File: src/rtl/cl_conveyer_pkg.sv
// Shared constants and helpers for the priority conveyer stage.
package cl_conveyer_pkg;

  // Output skid buffer depth and the width of its occupancy count.
  localparam int unsigned SKID_DEPTH = 2;
  localparam int unsigned SKID_CNT_W = 2;

  // Ceiling log2 that never returns less than 1, so tags stay legal for N_IN==1.
  function automatic int unsigned clog2_min1(input int unsigned n);
    int unsigned r;
    r = 0;
    for (int i = 0; i < 32; i++) begin
      if ((32'd1 << i) < n) r = 32'(i) + 32'd1;
    end
    return (r == 0) ? 32'd1 : r;
  endfunction

endpackage

File: src/rtl/cl_conveyer_skid_buf.sv
// Two-entry output FIFO; the head entry drives the registered output port.
module cl_conveyer_skid_buf
  import cl_conveyer_pkg::*;
#(
  parameter type         T    = logic [7:0],
  parameter int unsigned ID_W = 1
) (
  input  logic                  clock_i,
  input  logic                  reset_i,
  input  logic                  i_push,
  input  T                      i_data,
  input  logic [ID_W-1:0]       i_id,
  input  logic                  i_pop_rdy,
  output logic [SKID_CNT_W-1:0] o_count,
  output logic                  o_valid,
  output T                      o_data,
  output logic [ID_W-1:0]       o_id
);

  T                      r_head_data;
  logic [ID_W-1:0]       r_head_id;
  T                      r_tail_data;
  logic [ID_W-1:0]       r_tail_id;
  logic [SKID_CNT_W-1:0] r_count;
  logic                  r_valid;
  logic                  w_pop;

  assign w_pop = r_valid & i_pop_rdy;

  // Push/pop bookkeeping; head always holds the oldest entry.
  always_ff @(posedge clock_i or posedge reset_i) begin
    if (reset_i) begin
      r_head_data <= '0;
      r_head_id   <= '0;
      r_tail_data <= '0;
      r_tail_id   <= '0;
      r_count     <= '0;
      r_valid     <= 1'b0;
    end else begin
      case (r_count)
        SKID_CNT_W'(0): begin
          if (i_push) begin
            r_head_data <= i_data;
            r_head_id   <= i_id;
            r_count     <= SKID_CNT_W'(1);
            r_valid     <= 1'b1;
          end
        end
        SKID_CNT_W'(1): begin
          if (i_push && w_pop) begin
            r_head_data <= i_data;
            r_head_id   <= i_id;
          end else if (i_push) begin
            r_tail_data <= i_data;
            r_tail_id   <= i_id;
            r_count     <= SKID_CNT_W'(2);
          end else if (w_pop) begin
            r_count <= SKID_CNT_W'(0);
            r_valid <= 1'b0;
          end
        end
        default: begin
          // Full: the caller never pushes without a pop here, but keep it safe.
          if (w_pop) begin
            r_head_data <= r_tail_data;
            r_head_id   <= r_tail_id;
            if (i_push) begin
              r_tail_data <= i_data;
              r_tail_id   <= i_id;
            end else begin
              r_count <= SKID_CNT_W'(1);
            end
          end
        end
      endcase
    end
  end

  assign o_count = r_count;
  assign o_valid = r_valid;
  assign o_data  = r_head_data;
  assign o_id    = r_head_id;

endmodule

File: src/rtl/cl_conveyer_prio_n.sv
// N-input priority merge onto one conveyer lane with aging and a 2-entry skid output.
module cl_conveyer_prio_n
  import cl_conveyer_pkg::*;
#(
  parameter type         T            = logic [7:0],
  parameter int unsigned N_IN         = 2,
  parameter int unsigned STARVE_LIMIT = 4,
  parameter int unsigned ID_W         = clog2_min1(N_IN)
) (
  input  logic            clock_i,
  input  logic            reset_i,
  input  T                in_tdata  [N_IN],
  input  logic [N_IN-1:0] in_tvalid,
  output logic [N_IN-1:0] in_tready,
  output T                out_tdata,
  output logic [ID_W-1:0] out_tid,
  output logic            out_tvalid,
  input  logic            out_tready
);

  localparam int unsigned CNT_W = clog2_min1(STARVE_LIMIT + 1);

  logic [1:0]            r_rst_q;
  logic                  w_rst;
  logic [SKID_CNT_W-1:0] w_count;
  logic                  w_space;
  logic [N_IN-1:0]       w_starving;
  logic                  w_gnt_vld;
  logic [ID_W-1:0]       w_gnt_idx;
  logic                  w_accept;

  // Reset asserts immediately and releases on a clock edge.
  always_ff @(posedge clock_i or posedge reset_i) begin
    if (reset_i) r_rst_q <= 2'b11;
    else         r_rst_q <= {r_rst_q[0], 1'b0};
  end

  assign w_rst = r_rst_q[1];

  // Space is taken from the registered count only, so out_tready never reaches in_tready.
  assign w_space  = (w_count < SKID_CNT_W'(SKID_DEPTH)) && !w_rst;
  assign w_accept = w_gnt_vld & w_space;

  // Lowest-index starving channel wins; otherwise lowest-index valid channel.
  always_comb begin
    w_gnt_vld = 1'b0;
    w_gnt_idx = '0;
    for (int i = int'(N_IN) - 1; i >= 0; i--) begin
      if (in_tvalid[i]) begin
        w_gnt_vld = 1'b1;
        w_gnt_idx = ID_W'(i);
      end
    end
    if (|w_starving) begin
      for (int i = int'(N_IN) - 1; i >= 0; i--) begin
        if (w_starving[i]) w_gnt_idx = ID_W'(i);
      end
    end
  end

  // One-hot ready towards the granted channel only.
  always_comb begin
    in_tready = '0;
    if (w_accept) in_tready[w_gnt_idx] = 1'b1;
  end

  generate
    if (STARVE_LIMIT != 0) begin : g_age
      logic [CNT_W-1:0] r_wait_cnt [N_IN];

      // Count foreign grants seen while waiting; clear on own grant or when idle.
      always_ff @(posedge clock_i or posedge w_rst) begin
        if (w_rst) begin
          for (int i = 0; i < int'(N_IN); i++) r_wait_cnt[i] <= '0;
        end else if (w_accept) begin
          for (int i = 0; i < int'(N_IN); i++) begin
            if (w_gnt_idx == ID_W'(i)) begin
              r_wait_cnt[i] <= '0;
            end else if (in_tvalid[i]) begin
              if (r_wait_cnt[i] != CNT_W'(STARVE_LIMIT))
                r_wait_cnt[i] <= r_wait_cnt[i] + CNT_W'(1);
            end else begin
              r_wait_cnt[i] <= '0;
            end
          end
        end
      end

      // A waiting channel that has hit the limit forces its way in.
      always_comb begin
        for (int i = 0; i < int'(N_IN); i++)
          w_starving[i] = in_tvalid[i] && (r_wait_cnt[i] == CNT_W'(STARVE_LIMIT));
      end
    end else begin : g_no_age
      assign w_starving = '0;
    end
  endgenerate

  cl_conveyer_skid_buf #(
    .T    (T),
    .ID_W (ID_W)
  ) u_skid (
    .clock_i   (clock_i),
    .reset_i   (w_rst),
    .i_push    (w_accept),
    .i_data    (in_tdata[w_gnt_idx]),
    .i_id      (w_gnt_idx),
    .i_pop_rdy (out_tready),
    .o_count   (w_count),
    .o_valid   (out_tvalid),
    .o_data    (out_tdata),
    .o_id      (out_tid)
  );

endmodule

File: config.mk
export PLATFORM = asap7
export DESIGN_NAME = cl_conveyer_prio_n
export DESIGN_NICKNAME = d
export VERILOG_FILES = /design/src/rtl/cl_conveyer_pkg.sv /design/src/rtl/cl_conveyer_skid_buf.sv /design/src/rtl/cl_conveyer_prio_n.sv
export SDC_FILE = /design/constraint.sdc
export NUM_CORES = 1
export LEC_CHECK = 0
export BUFFER_PORTS_ARGS = -buffer_cell BUFx2_ASAP7_75t_R
export CAP_MARGIN = 15
export CORE_UTILIZATION = 56
export CORNER = BC
export DETAILED_ROUTE_END_ITERATION = 8
export GPL_ROUTABILITY_DRIVEN = 0
export PLACE_DENSITY = 0.8
export SYNTH_ARGS = -nofsm -noshare
export SYNTH_HDL_FRONTEND = slang
export SYNTH_SLANG_ARGS = --single-unit
File: constraint.sdc
# times in ps, capacitances in fF
create_clock -name clock_i -period 335 [get_ports clock_i]
set_input_delay 33.5 -clock clock_i [delete_from_list [all_inputs] [get_ports clock_i]]
set_output_delay 33.5 -clock clock_i [all_outputs]
set_load 2 [all_outputs]
==> summary.txt, run 1 <==
Run status
  – Status: finished clean

Routing
  – Wire per inst: between 1.5 and 2 um
  – First-pass DRT Iterations: 3
  – Routed WL: ~460 um
  – Initial DRC count: 23
  – DRC viols: 0
  – Via density: ~6.2
  – Antenna Violating Nets Remaining: 0
  – DR vias: between 1,500 and 2,000

Logic synthesis
  – Cells after synthesis: ~170
  – Synth Warn #: 1
  – Sequential fraction of the synthesis area: 0.445
  – Count of cell types in the netlist: 29
  – Synthesized area per cell: ~0.15 sq um
  – #FFs+latches synth: 29
  – Main flop type after synthesis: DFFASRHQNx1
  – Post-Syn Area: about 25 sq um
  – Ys async rst share: 1.00

Timing
  – Slew margin rel.: 0.642
  – Final setup TNS: 0 ps
  – F_max: 3.86 GHz
  – Final Slew Violations: 0
  – RSZ-0062 raised after global routing: no
  – Min Tclk post-route: 259 ps
  – Final hold viol count: 0
  – Worst Clk Skew: around 2.7 ps
  – Worst-margin pin slew: about 110 ps
  – Post-layout worst setup margin: about 76 ps
  – Fin crit share: 0.774
  – Final setup vio count: 0

Layout
  – Share of layout cells above drive strength 1: 0.333
  – Finished Layout Cells: approximately 280
  – FF+latch area: around 11 sq um
  – Nets: 251
  – Cell area after layout: 29.5 sq um
  – Area of the multi-input gates: around 12 sq um
  – N_diodes: 0
  – P&R area growth vs syn: 19.2%
  – Filler instances: around 240

Placed design
  – PortBufs: 32
  – HPWL Detailed: about 350 um
  – Placed insts: 270
  – Dpl cell area: 28.8 sq um
  – DP Worst Slack: about 120 ps

Critical path
  – Crit-path slowest cell: DFFASRHQNx1
  – Crit Path Max Fanout: 23
  – CP bufs+invs: 1
  – Crit path DAT: approximately 230 ps
  – Setup Crit Path Kind: reg -> out
  – Setup crit start kind: flop
  – CP endpoint kind: primary output
  – Critical Path RT: 302 ps
  – CP top delay family: simple AND/OR/NAND/NOR gates
  – Crit path cell chain: AND2x2, AO31x2, NOR2x2, AND2x2, BUFx2
  – Most common cell on crit path: AND2x2
  – CP max stage delay: around 57 ps

Clock network
  – CTS tree: done
  – Post-cts resize count: 0
  – CTS clk-pin slew, worst paths: ~19 ps
  – Inserted Clock Buffers: 5
  – Root Driver: BUFx2
  – CTS Sinks: 29
  – H-Tree Depth: 2
  – CTS Hold Buffers Added: 1
  – Postcts setup bufs: 0
  – Clock buffer depth: 2
  – Worst-Skew Late Latency: ~35 ps

GRT
  – Total grt overflow: 0
  – Vias in the first global route: ~1,800
  – Global-route M2 utilization: 0.166
  – Total GRT Usage: 0.0798
  – Largest net degree at the start of global routing: 29
  – Global-route wire length before repair: about 780 um
  – GRT busiest layer: M3
  – GR Layer Usage M3: 0.167
  – M4 Use GR: 0.0196

Pwr
  – Leak: 0.0153 uW
  – Pwr dens: 6920 nW/um^2
  – Sequential Power Share: 0.495
  – Cell Int Power: approximately 140 uW
  – Worst VDD drop: 0.00160 V
  – Switching Share: 0.296
  – P_sw: about 60 uW
  – Combinational Power Share: 0.142
  – Clock power share: 0.363
  – Tot Pwr: just over 200 uW

Floorplanning
  – Starting density of the core: 0.579
  – Die H: ~8.6 um
  – IO Count: 33
  – Die X: 8.65 um
  – FP Rows: 24
  – Placeable Area: 42.7 sq um
  – Area of the die: about 75 sq um

Hold path
  – Hold Path Class: in -> async

Job
  – MaxCap Viol Count: 0
==> final timing paths <==
kind	start	to	cells past startpoint	slack [ps]
worst max-delay path	g_age.r_wait_cnt[3]	in_tready[1]	5	76
worst min-delay path	reset_i	r_rst_q[1]	3	6
worst max register to register	u_skid.o_count[1]	u_skid.r_tail_data[6]	3	123
worst min register to register	r_rst_q[0]	r_rst_q[1]	1	33
max in group asynchronous	r_rst_q[1]	u_skid.r_tail_data[3]	1	266
min in group clock_i	in_tdata[2]	u_skid.o_data[2]	3	14
==> registers in the layout, indices dropped and copies added, names as in the netlist <==
name                flops
u_skid.o_data           8
u_skid.r_tail_data      8
u_skid.r_tail_id        1
u_skid.o_count          2
r_rst_q                 2
g_age.r_wait_cnt        6
u_skid.o_valid          1
u_skid.o_id             1
==> stage by stage <==
step / hold slack, ps / utilization
final: 5.51 / 0.690
after detailed placement: 33.3 / 0.675
after global routing: 3.67 / 0.690
after global placement: 32.0 / 0.675
after floorplan: 23.8 / -
after CTS: 4.92 / 0.690
==> tightest hold or removal path: cells and delay by family <==
family	cells	cell delay [ps]
buf+inv	3	31
==> layout make-up <==
class / count / share of cell area
inverters: 19 / 0.0287
tie cells: 30 / 0.0445
multi-input cells: 111 / 0.402
flip-flops and latches: 29 / 0.373
repair buffers: 34 / 0.0846
well taps: 48 / 0.0475
clock buffers: 8 / 0.0198
==> metal layers <==
metal / part of all wire / routed length, um
M6: 0 / 0
M2: 0.35 / 164
M4: 0.082 / 38
M3: 0.51 / 236
M7: 0 / 0
M5: 0.048 / 22
==> power groups by stage <==
stage	combinational (uW)	clock [uW]	sequential (uW)
3_5_place_dp	28.5	0	104
5_1_grt	30.5	78.8	101
4_1_cts	28.8	75.8	101
3_3_place_gp	28.3	0	104
2_1_floorplan	18.7	0	106
6_report	29.0	74.0	101
==> cell families after synthesis <==
family | synth area share
xor gates and xnor gates | 0.00649
DFF | 0.445
and+or+nand+nor | 0.165
buffers and inverters | 0.0731
AOI/OAI and AO/OA | 0.308
other | 0.00354
==> cell usage after synthesis, types with 3 or more instances <==
| master | instances | area, sq um |
|---|---|---|
| AND2x2 | 7 | 0.612 |
| AND3x1 | 12 | 1.05 |
| AO21x1 | 18 | 1.57 |
| AO32x1 | 3 | 0.350 |
| AOI21x1 | 10 | 1.17 |
| AOI221x1 | 8 | 1.63 |
| DFFASRHQNx1 | 29 | 11.0 |
| INVx1 | 18 | 0.787 |
| NAND2x1 | 13 | 1.14 |
| NOR2x1 | 8 | 0.700 |
| OA21x2 | 21 | 2.14 |
==> placed cells by master, fill, tap and decap left out <==
cell type / synthesis / layout
XNOR2x2: 1 / 1
OA22x2: 1 / 1
TIEHIx1: 1 / 29
OA21x2: 21 / 21
NOR2x2: 1 / 1
AO31x2: 1 / 1
OR3x1: 1 / 1
NAND2x1: 13 / 13
AOI221x1: 8 / 8
INVx2: 1 / 1
AND3x1: 12 / 12
INVx1: 18 / 18
AO32x1: 3 / 3
DFFASRHQNx1: 29 / 29
OR2x2: 1 / 1
AO21x1: 18 / 18
AO22x1: 1 / 1
AND2x2: 7 / 7
NOR2x1: 8 / 8
AND4x1: 1 / 1
OAI21x1: 2 / 2
AOI21x1: 10 / 10
BUFx2: 2 / 41
BUFx3: 2 / 1
NAND2x2: 1 / 1
TIELOx1: 1 / 1
(Power assumes the default switching activity.)
==> run 2: changes to the inputs <==
ABC_AREA = 1   (was default)
CORE_UTILIZATION = 58   (was 56)
PLACE_DENSITY = 0.81   (was 0.8)
clock period = 268 ps   (was 335 ps; I/O delays follow)
==> run 2 against run 1 <==
Sequential share of layout area is 5.4 points lower. Die area is 9.6% higher. Clock skew is 0.87 ps higher. Cell count is 20% higher. Sequential cell count stayed put. Largest cell class unchanged. Highest routed layer unchanged.
==> summary.txt, run 2 <==
Run status
  – Status: finished clean

Timing
  – Final Slew Violations: 0 (unchanged)
  – Slew margin rel.: 0.710 (+0.0675)
  – Final setup vio count: 0 (unchanged)
  – Final setup TNS: 0 ps (unchanged)
  – Fin crit share: 0.846
  – Worst Clk Skew: 3.58 ps (+0.872 ps)
  – Worst-margin pin slew: 92.8 ps (-21.6 ps)
  – Final hold viol count: 0 (unchanged)
  – Min Tclk post-route: roughly 230 ps
  – WHS: 6.82 ps (+1.30 ps)
  – RSZ-0062 raised after global routing: no
  – F_max: about 4.4 GHz

Routing
  – DRC viols: 0 (unchanged)
  – DR vias: 1,918 (+10%)
  – Wire per inst: 1.37 um (-17%)
  – Initial DRC count: 34 (+48%)
  – First-pass DRT Iterations: 2 (-1)
  – Via density: 5.74 (-7.9%)
  – Antenna Violating Nets Remaining: 0 (unchanged)
  – Routed WL: 458 um (-0.87%)

Critical path
  – Setup Crit Path Kind: reg -> out
  – CP endpoint kind: primary output
  – Crit Path Max Fanout: 12 (-48%)
  – Crit path DAT: 200 ps (-26 ps)
  – Critical Path RT: 241 ps (-60 ps)
  – Setup crit start kind: flop

Floorplanning
  – Starting density of the core: 0.608 (+0.0291)
  – IO Count: 33 (unchanged)
  – Area of the die: 81.9 sq um (+9.6%)
  – Placeable Area: 47.4 sq um (+11%)
  – Die X: 9.05 um (+4.7%)
  – FP Rows: 25 (+4.2%)
  – Die H: 9.05 um (+4.7%)

Logic synthesis
  – Count of cell types in the netlist: 22 (-24%)
  – Synthesized area per cell: 0.132 sq um (-9.6%)
  – Ys async rst share: 1.00 (unchanged)
  – Synth Warn #: 1 (unchanged)
  – Post-Syn Area: 28.8 sq um (+17%)
  – Largest area contributor in the netlist: DFFASRHQNx1
  – Most common library cells after synthesis: 42 x NAND2x1, 35 x INVx1, 29 x DFFASRHQNx1, 29 x OAI21x1, 17 x NAND3x1
  – Area share of the largest cell type after synthesis: 0.381 (-0.0632)
  – Sequential fraction of the synthesis area: 0.381 (-0.0632)
  – Count leader, synth: NAND2x1
  – #FFs+latches synth: 29 (unchanged)
  – Cells after synthesis: 218 (+29%)
  – Largest cells by area after synthesis: DFFASRHQNx1 38%, NAND2x1 13%, OAI21x1 12%, NAND3x1 9.5%, INVx1 5.3%
  – Main flop type after synthesis: DFFASRHQNx1

Placed design
  – PortBufs: 32 (unchanged)
  – Dpl cell area: 33.4 sq um (+16%)
  – HPWL Detailed: 371 um (+5.1%)

Clock network
  – CTS clk-pin slew, worst paths: 22 ps (+3 ps)
  – H-Tree Depth: 2 (unchanged)
  – Postcts setup bufs: 0 (unchanged)
  – Root Driver: BUFx2
  – Post-cts resize count: 0 (unchanged)
  – CTS tree: done
  – Worst-Skew Late Latency: 37 ps (+2 ps)
  – Clock buffer depth: 2 (unchanged)
  – CTS Sinks: 29 (unchanged)
  – CTS Hold Buffers Added: 2 (+1)
  – Inserted Clock Buffers: 5 (unchanged)

GRT
  – Vias in the first global route: 1,797 (+2.5%)
  – Global-route wire length before repair: 795 um (+2.6%)
  – Total grt overflow: 0 (unchanged)
  – Total GRT Usage: 0.0789 (-0.000958)
  – Largest net degree at the start of global routing: 29 (unchanged)

Layout
  – Filler instances: 288 (+22%)
  – Cell area after layout: 34.5 sq um (+17%)
  – Most frequent cells in the layout: 42 x NAND2x1, 39 x BUFx2, 35 x INVx1
  – Area of the multi-input gates: 15.1 sq um (+28%)
  – FF+latch area: 11.0 sq um (unchanged)
  – P&R area growth vs syn: 19.6%
  – Share of layout cells above drive strength 1: 0.222 (-0.112)
  – Nets: 304 (+21%)
  – Post-layout util: 0.727 (+0.0372)
  – Commonest non-fill, non-tap cell in the layout: NAND2x1
  – N_diodes: 0 (unchanged)

Job
  – MaxCap Viol Count: 0 (unchanged)

Pwr
  – Leak: 0.0163 uW (+6.9%)
  – Pwr dens: 26,700 nW/um^2 (+290%)
  – Worst VDD drop: 0.00443 V (+180%)

Hold path
  – Hold Path Class: in -> reg
==> run 2: changes by cell type in the layout (fill, tap and decap cells not counted), moves of 5 or more <==
cell and change:
NAND2x1 +29, OAI21x1 +27, INVx1 +17, NAND3x1 +17
OA21x2 -17, AND3x1 -9, AOI221x1 -8, AO21x1 -5
==> run 2: cells by family after synthesis <==
logic type | Yosys count | synth area share
and+or+nand+nor | 80 | 0.292
AOI/OAI and AO/OA | 57 | 0.215
buffers and inverters | 47 | 0.0910
DFF | 29 | 0.381
xor gates and xnor gates | 3 | 0.0167
other | 2 | 0.00303
==> run 2: per-stage QoR <==
| stage | worst slack (ps) | power [uW] | instances |
|---|---|---|---|
| floorplan | 27.6 | 726 | 246 |
| global placement | 49.1 | 784 | 324 |
| detailed placement | 43.6 | 788 | 324 |
| CTS | 40.6 | 928 | 334 |
| global route | 32.7 | 956 | 334 |
| finish | 41.1 | 922 | 334 |
==> run 2: path summary, 6_finish.rpt <==
| kind | start | end | slack [ps] | cells past startpoint |
|---|---|---|---|---|
| max | r_rst_q[1] | in_tready[0] | 41 | 5 |
| min reg2reg | r_rst_q[0] | r_rst_q[1] | 30 | 1 |
| max reg2reg | r_rst_q[1] | u_skid.o_count[0] | 51 | 5 |
| min in group asynchronous | reset_i | r_rst_q[1] | 10 | 4 |
| max in group asynchronous | r_rst_q[1] | u_skid.o_data[4] | 194 | 1 |
| min | in_tvalid[0] | g_age.r_wait_cnt[3] | 7 | 3 |
==> run 2: cell type report <==
class,instances,share of cell area
sequential,29,0.319
tie,30,0.0381
multi-input combinational,140,0.439
inverter,38,0.0499
timing repair buffer,39,0.0846
clock buffer,8,0.0275
tap,50,0.0423
==> run 2: worst max-delay path, stage by stage, from the launching register on <==
cell	delay (ps)
DFFASRHQNx1	47
NAND2x1	13
AO21x1	27
INVx1	35
AND2x2	25
BUFx2	15
==> run 2: report_power, final <==
group	internal [uW]	switching (uW)
Clock	83.4	57.8
Sequential	253	45.8
Combinational	182	301
==> run 2: routing by layer <==
layer / track usage / part of all wire / wire length (um)
M2: 0.176 / 0.36 / 166
M3: 0.149 / 0.47 / 217
M4: 0.0372 / 0.12 / 57
M5: 0.0265 / 0.037 / 17
M6: 0 / 0 / 0
M7: 0 / 0 / 0
==> run 3: changes to the inputs <==
clock period = 230 ps   (was 268 ps; I/O delays follow)
==> run 3 against run 2 <==
Largest cell class unchanged. Wire length is 2.6% higher. Die area stayed put. Largest power group unchanged. Highest routed layer unchanged. Sequential power is 17% higher.
==> summary.txt, run 3 (same netlist as run 2, synthesis figures left out) <==
Run status
  – Status: finished clean

GRT
  – Total GRT Usage: 0.0826 (+0.00369)
  – Total grt overflow: 0 (unchanged)
  – Global-route wire length before repair: 832 um (+4.7%)
  – Largest net degree at the start of global routing: 28 (-3.4%)
  – Vias in the first global route: 1,876 (+4.4%)

Layout
  – Filler instances: 286 (-0.69%)
  – Most frequent cells in the layout: 42 x NAND2x1, 40 x BUFx2, 35 x INVx1
  – P&R area growth vs syn: 19.3%
  – Share of layout cells above drive strength 1: 0.227 (+0.00544)
  – Nets: 307 (+0.99%)
  – FF+latch area: 11.0 sq um (unchanged)
  – N_diodes: 0 (unchanged)
  – Commonest non-fill, non-tap cell in the layout: NAND2x1
  – Area of the multi-input gates: 15.1 sq um (unchanged)

Timing
  – Worst-margin pin slew: 63.5 ps (-29.3 ps)
  – Fin crit share: 0.925
  – WHS: 4.88 ps (-1.94 ps)
  – Min Tclk post-route: roughly 210 ps
  – RSZ-0062 raised after global routing: no
  – Worst Clk Skew: 2.88 ps (-0.697 ps)
  – Final Slew Violations: 0 (unchanged)
  – Final setup vio count: 0 (unchanged)
  – Slew margin rel.: 0.801 (+0.0916)
  – Final hold viol count: 0 (unchanged)
  – F_max: ~4.7 GHz

Floorplanning
  – Starting density of the core: 0.608 (unchanged)
  – Placeable Area: 47.4 sq um (unchanged)
  – FP Rows: 25 (unchanged)
  – Die X: 9.05 um (unchanged)
  – Die H: 9.05 um (unchanged)
  – IO Count: 33 (unchanged)
  – Area of the die: 81.9 sq um (unchanged)

Clock network
  – Root Driver: BUFx2
  – CTS tree: done
  – Worst-Skew Late Latency: 37 ps (about the same)
  – Inserted Clock Buffers: 5 (unchanged)
  – H-Tree Depth: 2 (unchanged)
  – Clock buffer depth: 2 (unchanged)
  – CTS clk-pin slew, worst paths: 20 ps (-2 ps)
  – Post-cts resize count: 0 (unchanged)
  – CTS Sinks: 29 (unchanged)

Critical path
  – Crit path launch: g_age.r_wait_cnt[2]
  – Critical Path RT: 207 ps (-34 ps)
  – Crit path DAT: 190 ps (-10 ps)
  – Crit Path Max Fanout: 5 (-7)
  – Setup Crit Path Kind: reg -> out
  – CP endpoint kind: primary output
  – Setup crit start kind: flop
  – RR Startpoint: u_skid.o_valid

Routing
  – First-pass DRT Iterations: 2 (unchanged)
  – DR vias: 1,951 (+1.7%)
  – DRC viols: 0 (unchanged)
  – Via density: 5.81 (+1.1%)
  – Initial DRC count: 13 (-62%)
  – Routed WL: 470 um (+2.6%)
  – Antenna Violating Nets Remaining: 0 (unchanged)
  – Wire per inst: 1.40 um (+2.0%)

Pwr
  – Sequential Power Share: 0.336 (+0.012)
  – Combinational Power Share: 0.550 (+0.027)
  – Tot Pwr: 1040 uW (+13%)
  – Worst VDD drop: 0.00603 V (+36%)
  – Leak: 0.0163 uW (-0.18%)
  – Pwr dens: 30,200 nW/um^2 (+13%)
  – Cell Int Power: 565 uW (+9.2%)
  – Switching Share: 0.455 (+0.0168)
  – P_sw: 473 uW (+17%)
  – Clock power share: 0.114 (-0.039)

Job
  – MaxCap Viol Count: 0 (unchanged)

Hold path
  – Worst Hold Launch: in_tvalid[0]
  – Hold Path Class: in -> reg

Placed design
  – HPWL Detailed: 383 um (+3.2%)
  – PortBufs: 32 (unchanged)
## run 3: per-layer routing
layer / up-vias / global-route usage / routed length [um]
M2: 1034 / 0.199 / 184
M4: 20 / 0.0290 / 50
M3: 109 / 0.151 / 219
M5: 0 / 0.0276 / 17
M6: 0 / 0 / 0
M1: 788 / - / -
M7: - / 0 / 0
## run 3: final timing paths
| kind | to | slack [ps] | cells past startpoint |
|---|---|---|---|
| min in group asynchronous | r_rst_q[0] | 6 | 4 |
| setup / recovery | in_tready[0] | 17 | 6 |
| setup reg to reg | u_skid.r_tail_data[5] | 39 | 7 |
| hold reg to reg | r_rst_q[1] | 34 | 1 |
| hold / removal | g_age.r_wait_cnt[3] | 5 | 3 |
| max in group asynchronous | u_skid.o_data[1] | 152 | 1 |
## run 3: cell type report
class	count	area share
sequential	29	0.320
multi-input combinational	140	0.440
timing repair buffer	42	0.0924
tie	30	0.0382
tap	50	0.0424
clock buffer	7	0.0178
inverter	38	0.0500
## run 3: through the flow
stage	TNS (ps)	utilization	instance area (sq um)	setup slack (ps)	std cells
3_5_place_dp	0	0.708	33.5	37.9	326
5_1_grt	0	0.726	34.4	9.97	336
3_3_place_gp	0	0.708	33.5	42.8	326
4_1_cts	0	0.724	34.3	5.74	335
6_report	0	0.726	34.4	17.3	336
2_1_floorplan	-37.5	-	30.1	-4.42	246
## run 3: worst max-delay path: stages, from the launching register on
cell	delay, ps
DFFASRHQNx1	53
INVx1	17
NAND2x1	13
OAI21x1	14
NAND2x1	18
AND2x2	21
BUFx2	15
## run 3: power groups by stage
stage	sequential [uW]	combinational (uW)	clock [uW]
3_5_place_dp	360	563	0
2_1_floorplan	351	495	0
6_report	349	571	118
4_1_cts	355	565	119
3_3_place_gp	359	557	0
5_1_grt	353	603	125
## run 3: repair_timing
item,in CTS,in global routing
setup buffers,0,1
setup endpoints to repair,0,1
hold buffers,2,0
hold endpoints to repair,2,0
